===== src/rtl/level_generator.sv =====
// Converts single-cycle request/response pulses into transaction level signals.
// Optional watchdog counter and timeout flag are compiled in with LVL_GEN_TIMEOUT_EN.
module level_generator #(
  parameter int unsigned TIMEOUT_CYCLES = 1000,
  parameter int unsigned CNT_W          = 16
) (
  input  logic       clk,
  input  logic       reset_n,
  input  logic       s_read_pul,
  input  logic       s_write_pul,
  input  logic       t_valid_pul,
  input  logic       trans_error_pul,
  output logic       s_read,
  output logic       s_write,
  output logic       t_valid,
  output logic       trans_error,
  output logic       timeout,
  output logic       coll_pul,
  output logic [1:0] dbg_state
);

  typedef enum logic [1:0] {
    IDLE = 2'd0,
    RD   = 2'd1,
    WR   = 2'd2
  } state_e;

  // Elaboration-time guard: the counter must be able to reach TIMEOUT_CYCLES-1.
  if ((TIMEOUT_CYCLES < 2) || (TIMEOUT_CYCLES > 65535) ||
      ((64'd1 << CNT_W) <= 64'(TIMEOUT_CYCLES))) begin : g_bad_cfg
    $error("level_generator: illegal TIMEOUT_CYCLES/CNT_W combination");
  end

  state_e state_q, state_d;
  logic   s_read_q, s_read_d;
  logic   s_write_q, s_write_d;
  logic   t_valid_q, t_valid_d;
  logic   trans_error_q, trans_error_d;
  logic   coll_q, coll_d;

  // Control strobes shared with the optional watchdog.
  logic   open_start;   // entering RD or WR this edge
  logic   expire;       // watchdog reached its last cycle
  logic   to_set;       // close the transaction on expiry

`ifdef LVL_GEN_TIMEOUT_EN
  logic [CNT_W-1:0] cnt_q, cnt_d;
  logic             timeout_q, timeout_d;

  assign expire = (cnt_q == CNT_W'(TIMEOUT_CYCLES - 1));
`else
  assign expire = 1'b0;
`endif

  always_comb begin
    state_d       = state_q;
    t_valid_d     = t_valid_q;
    trans_error_d = trans_error_q;
    coll_d        = 1'b0;
    open_start    = 1'b0;
    to_set        = 1'b0;

    case (state_q)
      IDLE: begin
        // Read wins a simultaneous request; the losing write is reported.
        if (s_read_pul) begin
          state_d    = RD;
          open_start = 1'b1;
          coll_d     = s_write_pul;
        end else if (s_write_pul) begin
          state_d    = WR;
          open_start = 1'b1;
        end
        if (open_start) begin
          t_valid_d     = 1'b0;
          trans_error_d = 1'b0;
        end
      end
      RD, WR: begin
        // Any request while open is dropped, even alongside a termination.
        coll_d = s_read_pul | s_write_pul;
        if (trans_error_pul) begin
          state_d       = IDLE;
          trans_error_d = 1'b1;
        end else if (t_valid_pul) begin
          state_d   = IDLE;
          t_valid_d = 1'b1;
        end else if (expire) begin
          state_d = IDLE;
          to_set  = 1'b1;
        end
      end
      default: begin
        state_d = IDLE;
      end
    endcase

    s_read_d  = (state_d == RD);
    s_write_d = (state_d == WR);
  end

  always_ff @(posedge clk or negedge reset_n) begin
    if (!reset_n) begin
      state_q       <= IDLE;
      s_read_q      <= 1'b0;
      s_write_q     <= 1'b0;
      t_valid_q     <= 1'b0;
      trans_error_q <= 1'b0;
      coll_q        <= 1'b0;
    end else begin
      state_q       <= state_d;
      s_read_q      <= s_read_d;
      s_write_q     <= s_write_d;
      t_valid_q     <= t_valid_d;
      trans_error_q <= trans_error_d;
      coll_q        <= coll_d;
    end
  end

`ifdef LVL_GEN_TIMEOUT_EN
  // Counter runs only while open and restarts from zero on every new open.
  always_comb begin
    cnt_d     = '0;
    timeout_d = timeout_q;
    if (open_start) begin
      timeout_d = 1'b0;
    end else if (to_set) begin
      timeout_d = 1'b1;
    end
    if ((state_q != IDLE) && (state_d != IDLE)) begin
      cnt_d = cnt_q + CNT_W'(1);
    end
  end

  always_ff @(posedge clk or negedge reset_n) begin
    if (!reset_n) begin
      cnt_q     <= '0;
      timeout_q <= 1'b0;
    end else begin
      cnt_q     <= cnt_d;
      timeout_q <= timeout_d;
    end
  end

  assign timeout = timeout_q;
`else
  assign timeout = 1'b0;
`endif

  assign s_read      = s_read_q;
  assign s_write     = s_write_q;
  assign t_valid     = t_valid_q;
  assign trans_error = trans_error_q;
  assign coll_pul    = coll_q;
  assign dbg_state   = state_q;

endmodule


===== config.mk =====
export PLATFORM = asap7
export DESIGN_NAME = level_generator
export DESIGN_NICKNAME = d
export VERILOG_FILES = /design/src/rtl/level_generator.sv
export SDC_FILE = /design/constraint.sdc
export NUM_CORES = 1
export LEC_CHECK = 0
export BUFFER_PORTS_ARGS = -buffer_cell BUFx2_ASAP7_75t_R
export CAP_MARGIN = 5
export CORE_AREA = 1 1 5.1 5.3
export CORNER = BC
export CTS_BUF_LIST = BUFx8_ASAP7_75t_R
export CTS_CLUSTER_SIZE = 30
export DETAILED_ROUTE_END_ITERATION = 10
export DIE_AREA = 0 0 6.1 6.3
export HOLD_SLACK_MARGIN = 10.0
export PLACE_DENSITY = 0.52
export SLEW_MARGIN = 20
export SYNTH_ARGS = -nofsm -noshare
export SYNTH_HDL_FRONTEND = slang
export SYNTH_SLANG_ARGS = --single-unit

===== constraint.sdc =====
# times in ps, capacitances in fF
create_clock -name clk -period 190 [get_ports clk]
set_input_delay 38 -clock clk [delete_from_list [all_inputs] [get_ports clk]]
set_output_delay 38 -clock clk [all_outputs]
set_load 0.5 [all_outputs]

==> reports/qor.csv, run 1 <==
metric,value,unit
Post-Route WL,77,µm
top-area cell type share of the netlist area,43.5,%
CP Buf/Inv Count,2,
RSZ-0062 raised after global routing,no,
Worst setup SP type,flip-flop,
GP Congestion,0.465,
# setup viols final,0,
Detailed Routing Iterations Pass 1,2,
Core ar.,16.4,µm²
Pins Over Slew Limit,0,
Clock Sinks,5,
final worst path period share,87.1,%
Peak Freq,6050,MHz
vias in the first global route,322,
Root Driver,BUFx8,
Cell Rows,15,
Die H,6.30,µm
Layout Skew,0.334,ps
Final nets,60,
Sequential Area,1.90,µm²
cells after synthesis,36,
mapped cell area,4.36,µm²
fin crit period,165,ps
status,"complete, no violations",
LEAKAGE,2.79,nW
critical path data required time,152,ps
Slew headroom,84.9,%
setup TNS,0,ps
Antenna Violating Nets Remaining,0,
Final Hold Viols,0,
Routed WL per cell,0.928,µm
Fillers,107,
synthesized area per cell,0.121,µm²
Iteration-0 DRC Markers,9,
die area,38.4,µm²
"Data arrival, critical path",127,ps
chip width,6.10,µm
sequential area share after synthesis,43.5,%
Starting Density,26.6,%
diodes inserted,0,
CTS tree,done,
Clock transition at path regs,7,ps
# Post-CTS Setup Buffers,0,
first-pass GRT wire length,129,µm
yosys warns,1,
Synth-to-Final Area Change,50.5,%
io pins,14,
Port Buffer Count,12,
cts repair resizes,0,
dominant cells by area after synthesis,"DFFASRHQNx1, INVx1, OR3x1",
fraction of layout cells with a size suffix above 1,37.7,%
"Cell Chain, Critical Path",INVx1 -> BUFx2,
Clock Latency Late Sink,31,ps
largest area contributor in the netlist,DFFASRHQNx1,
area of the multi-input gates,1.60,µm²
DP HPWL,65.9,µm
final design utilization,40.0,%
power per cell area,26000,nW/µm²
CP Class,reg -> out,
largest net degree at the start of global routing,8,
largest stage delay on the critical path,58,ps
GRT Util Overall,3.04,%
number of synthesized register bits,5,
Hold Path Class,in -> async,
critical path's slowest cell,DFFASRHQNx1,
MaxCap Viol Count,0,
Vias per Instance,3.90,
post-synthesis cell type count,17,
H-tree level count,1,
Remaining DRCs,0,
DR vias,324,
critical path peak fanout,7,
CP endpoint kind,output port,
Worst Tran Pin Value,48.3,ps
Max clock buf depth,2,
grt ovf,0,
peak supply drop,0.00398,V
"CP delay by family, top",flip-flops,
total CTS buffers,3,
[layout by cell type (no fill, tap or decap), drive strengths merged]
cell       instances
OAI21              1
INV               10
AND3               2
BUF               16
TIELO              1
OR2                1
NAND2              2
AOI21              2
AO32               1
OA22               1
AO21               1
OA211              1
OR3                4
TIEHI              5
DFFASRHQN          5
[repair_timing]
action	CTS	global route
setup endpoints to repair	0	0
hold buffers	1	0
hold endpoints to repair	5	0
[cell usage after synthesis, drive strengths merged]
cell type / instances
TIEHI: 1
DFFASRHQN: 5
OR3: 4
AO21: 1
NAND2: 2
OA211: 1
TIELO: 1
AOI21: 2
AND3: 2
OAI21: 1
BUF: 4
OA22: 1
INV: 9
AO32: 1
OR2: 1
[area by class of cell]
class	instances	share of cell area [%]
Tie cell	6	4.00
Clock buffer	3	8.00
Inverter	9	6.22
Sequential cell	5	28.9
Timing Repair Buffer	13	14.4
Multi-Input combinational cell	16	24.4
Tap cell	30	13.3
Clock inverter	1	0.667
[metal layers]
metal	wire length (µm)	share of wire, %	GRT usage, %	vias up
M7	0	0	0	-
M6	0	0	0	0
M5	7	9.1	3.70	0
M4	10	13	2.41	11
M3	31	40	4.15	19
M2	28	36	5.35	157
M1	-	-	-	137
[metrics by stage]
step / cell area (µm²) / hold WS, ps / total power (W) / setup WS [ps] / instances
2_1_floorplan: 4.53 / 21.1 / 0.0000705 / 66.3 / 40
4_1_cts: 6.56 / 14.7 / 0.000172 / 24.5 / 83
5_1_grt: 6.56 / 15.5 / 0.000177 / 20.4 / 83
6_report: 6.56 / 14.2 / 0.000171 / 24.6 / 83
3_3_place_gp: 5.92 / 39.7 / 0.0000804 / 58.2 / 78
3_5_place_dp: 5.92 / 39.5 / 0.0000805 / 57.6 / 78
[flip-flops by register name, indices dropped and copies added (netlist names)]
register,cells
t_valid,1
trans_error,1
coll_pul,1
s_write,1
dbg_state,1
[logic make-up after synthesis]
logic type / after synthesis / share of synthesized area (%)
buf+inv: 13 / 17.7
simple gates: 9 / 18.1
compound gates: 7 / 18.7
flops: 5 / 43.5
other cells: 2 / 2.01
[power breakdown]
| part | total, W | internal (W) | switching [W] |
|---|---|---|---|
| registers | 0.0000458 | 0.0000391 | 0.00000670 |
| logic | 0.0000342 | 0.0000189 | 0.0000153 |
| clock network | 0.0000908 | 0.0000721 | 0.0000186 |
| total | 0.000171 | 0.000130 | 0.0000406 |
[worst paths after layout]
path	end	slack (ps)	cells past startpoint	from
max	dbg_state[0]	25	2	dbg_state[0]$_DFF_PN0_
min	trans_error$_DFFE_PN0P_	14	2	reset_n
max reg2reg	t_valid$_DFFE_PN0P_	61	3	s_write$_DFF_PN0_
min reg2reg	t_valid$_DFFE_PN0P_	52	2	t_valid$_DFFE_PN0P_
max in group asynchronous	coll_pul$_DFF_PN0_	167	2	reset_n
min in group clk	dbg_state[0]$_DFF_PN0_	26	3	t_valid_pul
Power figures use the tool's default switching activity.
==> inputs of run 2 (changes only) <==
Settings changed: RECOVER_POWER from default to 50.
==> run 2 against run 1 <==
Effect of this change:
- fmax decreased by 0.23%
- routed wire length unchanged
- critical path depth unchanged
- count of clock-buffer cells in the layout unchanged
- total power decreased by 0.14%
- register-to-register slack about the same
- critical endpoint is now s_write
==> reports/qor.csv, run 2 (synthesis gave the netlist of run 1 again) <==
metric,value,unit,change
status,"complete, no violations",,
most frequent cells in the layout,"BUFx2, INVx1, DFFASRHQNx1, TIEHIx1, OR3x1",,
critical path data required time,152,ps,about the same
Root Driver,BUFx8,,
"Data arrival, critical path",128,ps,about the same
largest stage delay on the critical path,55,ps,-3 ps
Peak Freq,6030,MHz,-0.23%
Die H,6.30,µm,unchanged
Worst R2R Start,dbg_state[0]$_DFF_PN0_,,
fraction of layout cells with a size suffix above 1,35.8,%,-1.9 points
DR vias,324,,unchanged
chip width,6.10,µm,unchanged
GP Congestion,0.465,,unchanged
power per cell area,26000,nW/µm²,about the same
critical path's slowest cell,DFFASRHQNx1,,
Max clock buf depth,2,,unchanged
Final Hold Viols,0,,unchanged
GRT Util Overall,3.04,%,unchanged
Clock Latency Late Sink,31,ps,about the same
peak supply drop,0.00398,V,about the same
Post-Route WL,77,µm,unchanged
Pins Over Slew Limit,0,,unchanged
DP HPWL,65.9,µm,unchanged
final design utilization,39.9,%,-0.089 points
Core ar.,16.4,µm²,unchanged
Reg2Reg Capture Point,t_valid$_DFFE_PN0P_,,
Final nets,60,,unchanged
flop2flop setup slack,61,ps,about the same
Port Buffer Count,12,,unchanged
total CTS buffers,3,,unchanged
MaxCap Viol Count,0,,unchanged
Antenna Violating Nets Remaining,0,,unchanged
Synth-to-Final Area Change,50.2,%,
Clock Sinks,5,,unchanged
setup TNS,0,ps,unchanged
CP Class,reg -> out,,
CTS tree,done,,
pre-CTS setup slack,57.6,ps,unchanged
Vias per Instance,3.90,,unchanged
vias in the first global route,322,,unchanged
largest net degree at the start of global routing,8,,unchanged
CP endpoint kind,output port,,
Detailed Routing Iterations Pass 1,2,,unchanged
Fillers,106,,-0.93%
"most common cell after layout, fill and taps aside",BUFx2,,
first-pass GRT wire length,129,µm,unchanged
die area,38.4,µm²,unchanged
cts repair resizes,0,,unchanged
Remaining DRCs,0,,unchanged
cts hold-fix bufs,1,,unchanged
diodes inserted,0,,unchanged
H-tree level count,1,,unchanged
Slew headroom,84.9,%,unchanged
fin crit period,166,ps,+0.379 ps
RSZ-0062 raised after global routing,no,,
Clock transition at path regs,7,ps,about the same
Iteration-0 DRC Markers,9,,unchanged
Routed WL per cell,0.928,µm,unchanged
r2r worst-path depth,3,,unchanged
LEAKAGE,2.77,nW,-0.53%
Hold Path Class,in -> async,,
Worst Tran Pin Value,48.3,ps,unchanged
Cell Rows,15,,unchanged
"Cell Chain, Critical Path",INVx1 -> BUFx2,,
io pins,14,,unchanged
fin worst setup slack,24.2,ps,-0.379 ps
critical path peak fanout,6,,-1
final worst path period share,87.3,%,+0.20 points
# setup viols final,0,,unchanged
Layout Skew,0.334,ps,unchanged
# Post-CTS Setup Buffers,0,,unchanged
Worst setup SP type,flip-flop,,
Starting Density,26.6,%,unchanged
grt ovf,0,,unchanged
run 2: metrics by stage:
step	total power (W)	cell area [µm²]	hold WS [ps]	std cells
after CTS	0.000172	6.56	14.7	83
after floorplan	0.0000705	4.53	21.1	40
after global routing	0.000176	6.55	15.5	83
after global placement	0.0000804	5.92	39.7	78
after detailed placement	0.0000805	5.92	39.5	78
final	0.000171	6.55	14.2	83
run 2: layout make-up:
type / count / area (µm²) / share of cell area [%]
multi-input cells: 16 / 1.60 / 24.5
flip-flops and latches: 5 / 1.90 / 29.0
tie cells: 6 / 0.262 / 4.01
well taps: 30 / 0.875 / 13.4
inverters: 9 / 0.394 / 6.01
clock buffers: 3 / 0.525 / 8.02
repair buffers: 13 / 0.948 / 14.5
clock inverters: 1 / 0.0437 / 0.668
run 2: layer usage:
| metal | wire (µm) | vias up | global-route usage, % |
|---|---|---|---|
| M2 | 28 | 157 | 5.35 |
| M6 | 0 | 0 | 0 |
| M1 | - | 137 | - |
| M7 | 0 | - | 0 |
| M5 | 7 | 0 | 3.70 |
| M3 | 31 | 19 | 4.15 |
| M4 | 10 | 11 | 2.41 |
run 2: where the power goes:
group / total (W) / switching (W) / internal (W) / leakage, nW
sequential: 0.0000456 / 0.00000651 / 0.0000391 / 0.555
clock: 0.0000908 / 0.0000186 / 0.0000721 / 0.473
combinational: 0.0000341 / 0.0000153 / 0.0000188 / 1.74
total: 0.000171 / 0.0000404 / 0.000130 / 2.77
run 2: worst max-delay path by stage:
stage                            from                   to  slack [ps]
3_5_place_dp   dbg_state[0]$_DFF_PN0_         dbg_state[0]          58
2_1_floorplan       s_write$_DFF_PN0_  t_valid$_DFFE_PN0P_          66
5_1_grt        dbg_state[0]$_DFF_PN0_         dbg_state[0]          20
6_report            s_write$_DFF_PN0_              s_write          24
4_1_cts        dbg_state[0]$_DFF_PN0_         dbg_state[0]          24
3_3_place_gp   dbg_state[0]$_DFF_PN0_         dbg_state[0]          58
run 2: worst max-delay path, delay by kind of cell, from the launching register on:
family | cells | cell delay, ps
buffers and inverters | 2 | 41
DFF | 1 | 55
==> inputs of run 3 (changes only) <==
Settings changed: PLACE_DENSITY 0.52 to default, PLACE_DENSITY_LB_ADDON from default to 0.3.
==> run 3 against run 2 <==
Effect of this change:
- total power is 0.23% higher
- hold slack better by 0.069 ps
- sequential share of layout area unchanged
- register-to-register slack is essentially flat
- worst setup slack got worse by 0.82 ps
- first-iteration DRC count down 33%
- routed wire length is 3.9% higher
- utilization unchanged
- clock skew about the same
- sequential power hardly changed
- design area is the same
- fmax shrank 0.49%
- largest power group unchanged
- highest routed layer unchanged
==> reports/qor.csv, run 3 (synthesis gave the netlist of run 1 again) <==
metric,value,unit,change
CTS tree,done,,
cts repair resizes,0,,unchanged
WL M2,30,µm,+7.1%
LEAKAGE,2.77,nW,unchanged
critical path data required time,152,ps,about the same
power share of the sequential group,26.7,%,about the same
largest net degree at the start of global routing,8,,unchanged
Int Pwr,0.000130,W,about the same
first-pass GRT wire length,137,µm,+6.2%
die area,38.4,µm²,unchanged
switching power total,0.0000408,W,+0.95%
Routed WL per cell,0.964,µm,+3.9%
Clock Latency Late Sink,31,ps,about the same
total CTS buffers,3,,unchanged
Synth-to-Final Area Change,50.2,%,unchanged
Worst setup SP type,flip-flop,,
Peak Freq,6000,MHz,-0.49%
Clock power frac,53.2,%,about the same
Core ar.,16.4,µm²,unchanged
Post-Route WL,80,µm,+3.9%
setup TNS,0,ps,unchanged
final worst path period share,87.7,%,+0.43 points
Vias per Instance,3.90,,unchanged
Slew headroom,84.9,%,about the same
Layout Skew,0.382,ps,+0.0477 ps
Cell Rows,15,,unchanged
pre-CTS setup slack,57.5,ps,-0.149 ps
grt ovf,0,,unchanged
sw frac,23.9,%,+0.17 points
RSZ-0062 raised after global routing,no,,
chip width,6.10,µm,unchanged
fin crit period,167,ps,+0.816 ps
CP endpoint kind,output port,,
Starting Density,26.6,%,unchanged
diodes inserted,0,,unchanged
logic gate share of total power,20.1,%,about the same
Antenna Violating Nets Remaining,0,,unchanged
vias in the first global route,334,,+3.7%
DP HPWL,69.9,µm,+6.1%
power per cell area,26100,nW/µm²,+0.23%
Final Hold Viols,0,,unchanged
fraction of layout cells with a size suffix above 1,35.8,%,unchanged
Remaining DRCs,0,,unchanged
peak supply drop,0.00601,V,+51%
"Data arrival, critical path",129,ps,about the same
critical path peak fanout,6,,unchanged
Iteration-0 DRC Markers,6,,-3
H-tree level count,1,,unchanged
Port Buffer Count,12,,unchanged
GP Congestion,0.457,,-1.6%
DR vias,324,,unchanged
Pins Over Slew Limit,0,,unchanged
Worst Tran Pin Value,48.3,ps,-0.0452 ps
io pins,14,,unchanged
Hold Path Class,in -> async,,
Final nets,60,,unchanged
Detailed Routing Iterations Pass 1,2,,unchanged
Die H,6.30,µm,unchanged
status,"complete, no violations",,
GRT Util Overall,3.00,%,-0.037 points
overall power,0.000171,W,+0.23%
"most common cell after layout, fill and taps aside",BUFx2,,
hold slack,14.2,ps,+0.0686 ps
routed wl M4,7,µm,-30%
CP Class,reg -> out,,
Clock Sinks,5,,unchanged
fin worst setup slack,23.4,ps,-0.816 ps
Clock transition at path regs,7,ps,about the same
MaxCap Viol Count,0,,unchanged
# setup viols final,0,,unchanged
Root Driver,BUFx8,,
WL M3,35,µm,+13%
Max clock buf depth,2,,unchanged
most frequent cells in the layout,"BUFx2, INVx1, DFFASRHQNx1, TIEHIx1, OR3x1",,
==> run 3: cell counts in the layout (fill, tap and decap cells not counted) <==
Identical to the previous run, type by type.
==> run 3: worst paths after layout <==
path                                         from                 endpoint  slack, ps  depth (start not counted)
max in group asynchronous                 reset_n      t_valid$_DFFE_PN0P_        167                          2
min in group clk                      t_valid_pul   dbg_state[0]$_DFF_PN0_         26                          3
max reg2reg                dbg_state[0]$_DFF_PN0_      t_valid$_DFFE_PN0P_         61                          3
max                             s_write$_DFF_PN0_             dbg_state[1]         23                          2
min reg2reg                   t_valid$_DFFE_PN0P_      t_valid$_DFFE_PN0P_         52                          2
min                                       reset_n  trans_error$_DFFE_PN0P_         14                          2
==> run 3: metal layers <==
layer / GRT usage [%] / part of all wire [%]
M7: 0 / 0
M6: 0 / 0
M5: 2.94 / 8.8
M4: 1.49 / 8.8
M3: 4.96 / 44
M2: 5.67 / 38
==> run 3: per-stage QoR <==
| step | std cells | instance area (µm²) | util, % |
|---|---|---|---|
| final | 83 | 6.55 | 39.9 |
| after global routing | 83 | 6.55 | 39.9 |
| after CTS | 83 | 6.56 | 40.0 |
| after detailed placement | 78 | 5.92 | 36.1 |
| after global placement | 78 | 5.92 | 36.1 |
| after floorplan | 40 | 4.53 | - |
==> run 3: power groups by stage <==
stage / Clock (W) / Sequential (W) / Combinational, W
floorplan: 0 / 0.0000435 / 0.0000270
global placement: 0 / 0.0000463 / 0.0000341
detailed placement: 0 / 0.0000463 / 0.0000344
CTS: 0.0000914 / 0.0000459 / 0.0000350
global route: 0.0000929 / 0.0000464 / 0.0000366
finish: 0.0000909 / 0.0000457 / 0.0000343
==> run 3: layout make-up <==
type | instances | area [µm²]
sequential | 5 | 1.90
multi-input combinational | 16 | 1.60
timing repair buffer | 13 | 0.948
clock buffer | 3 | 0.525
inverter | 9 | 0.394
clock inverter | 1 | 0.0437
tap | 30 | 0.875
fill | 92 | 9.86
tie | 6 | 0.262
==> run 3: worst max-delay path: stages (launching register included) <==
cell and delay [ps]:
DFFASRHQNx1 56, INVx1 23, BUFx2 18
==> run 3: repair_timing <==
item,4_1_cts,5_1_grt
hold endpoints to repair,5,0
hold buffers,1,0
setup endpoints to repair,0,0
setup buffers,0,0
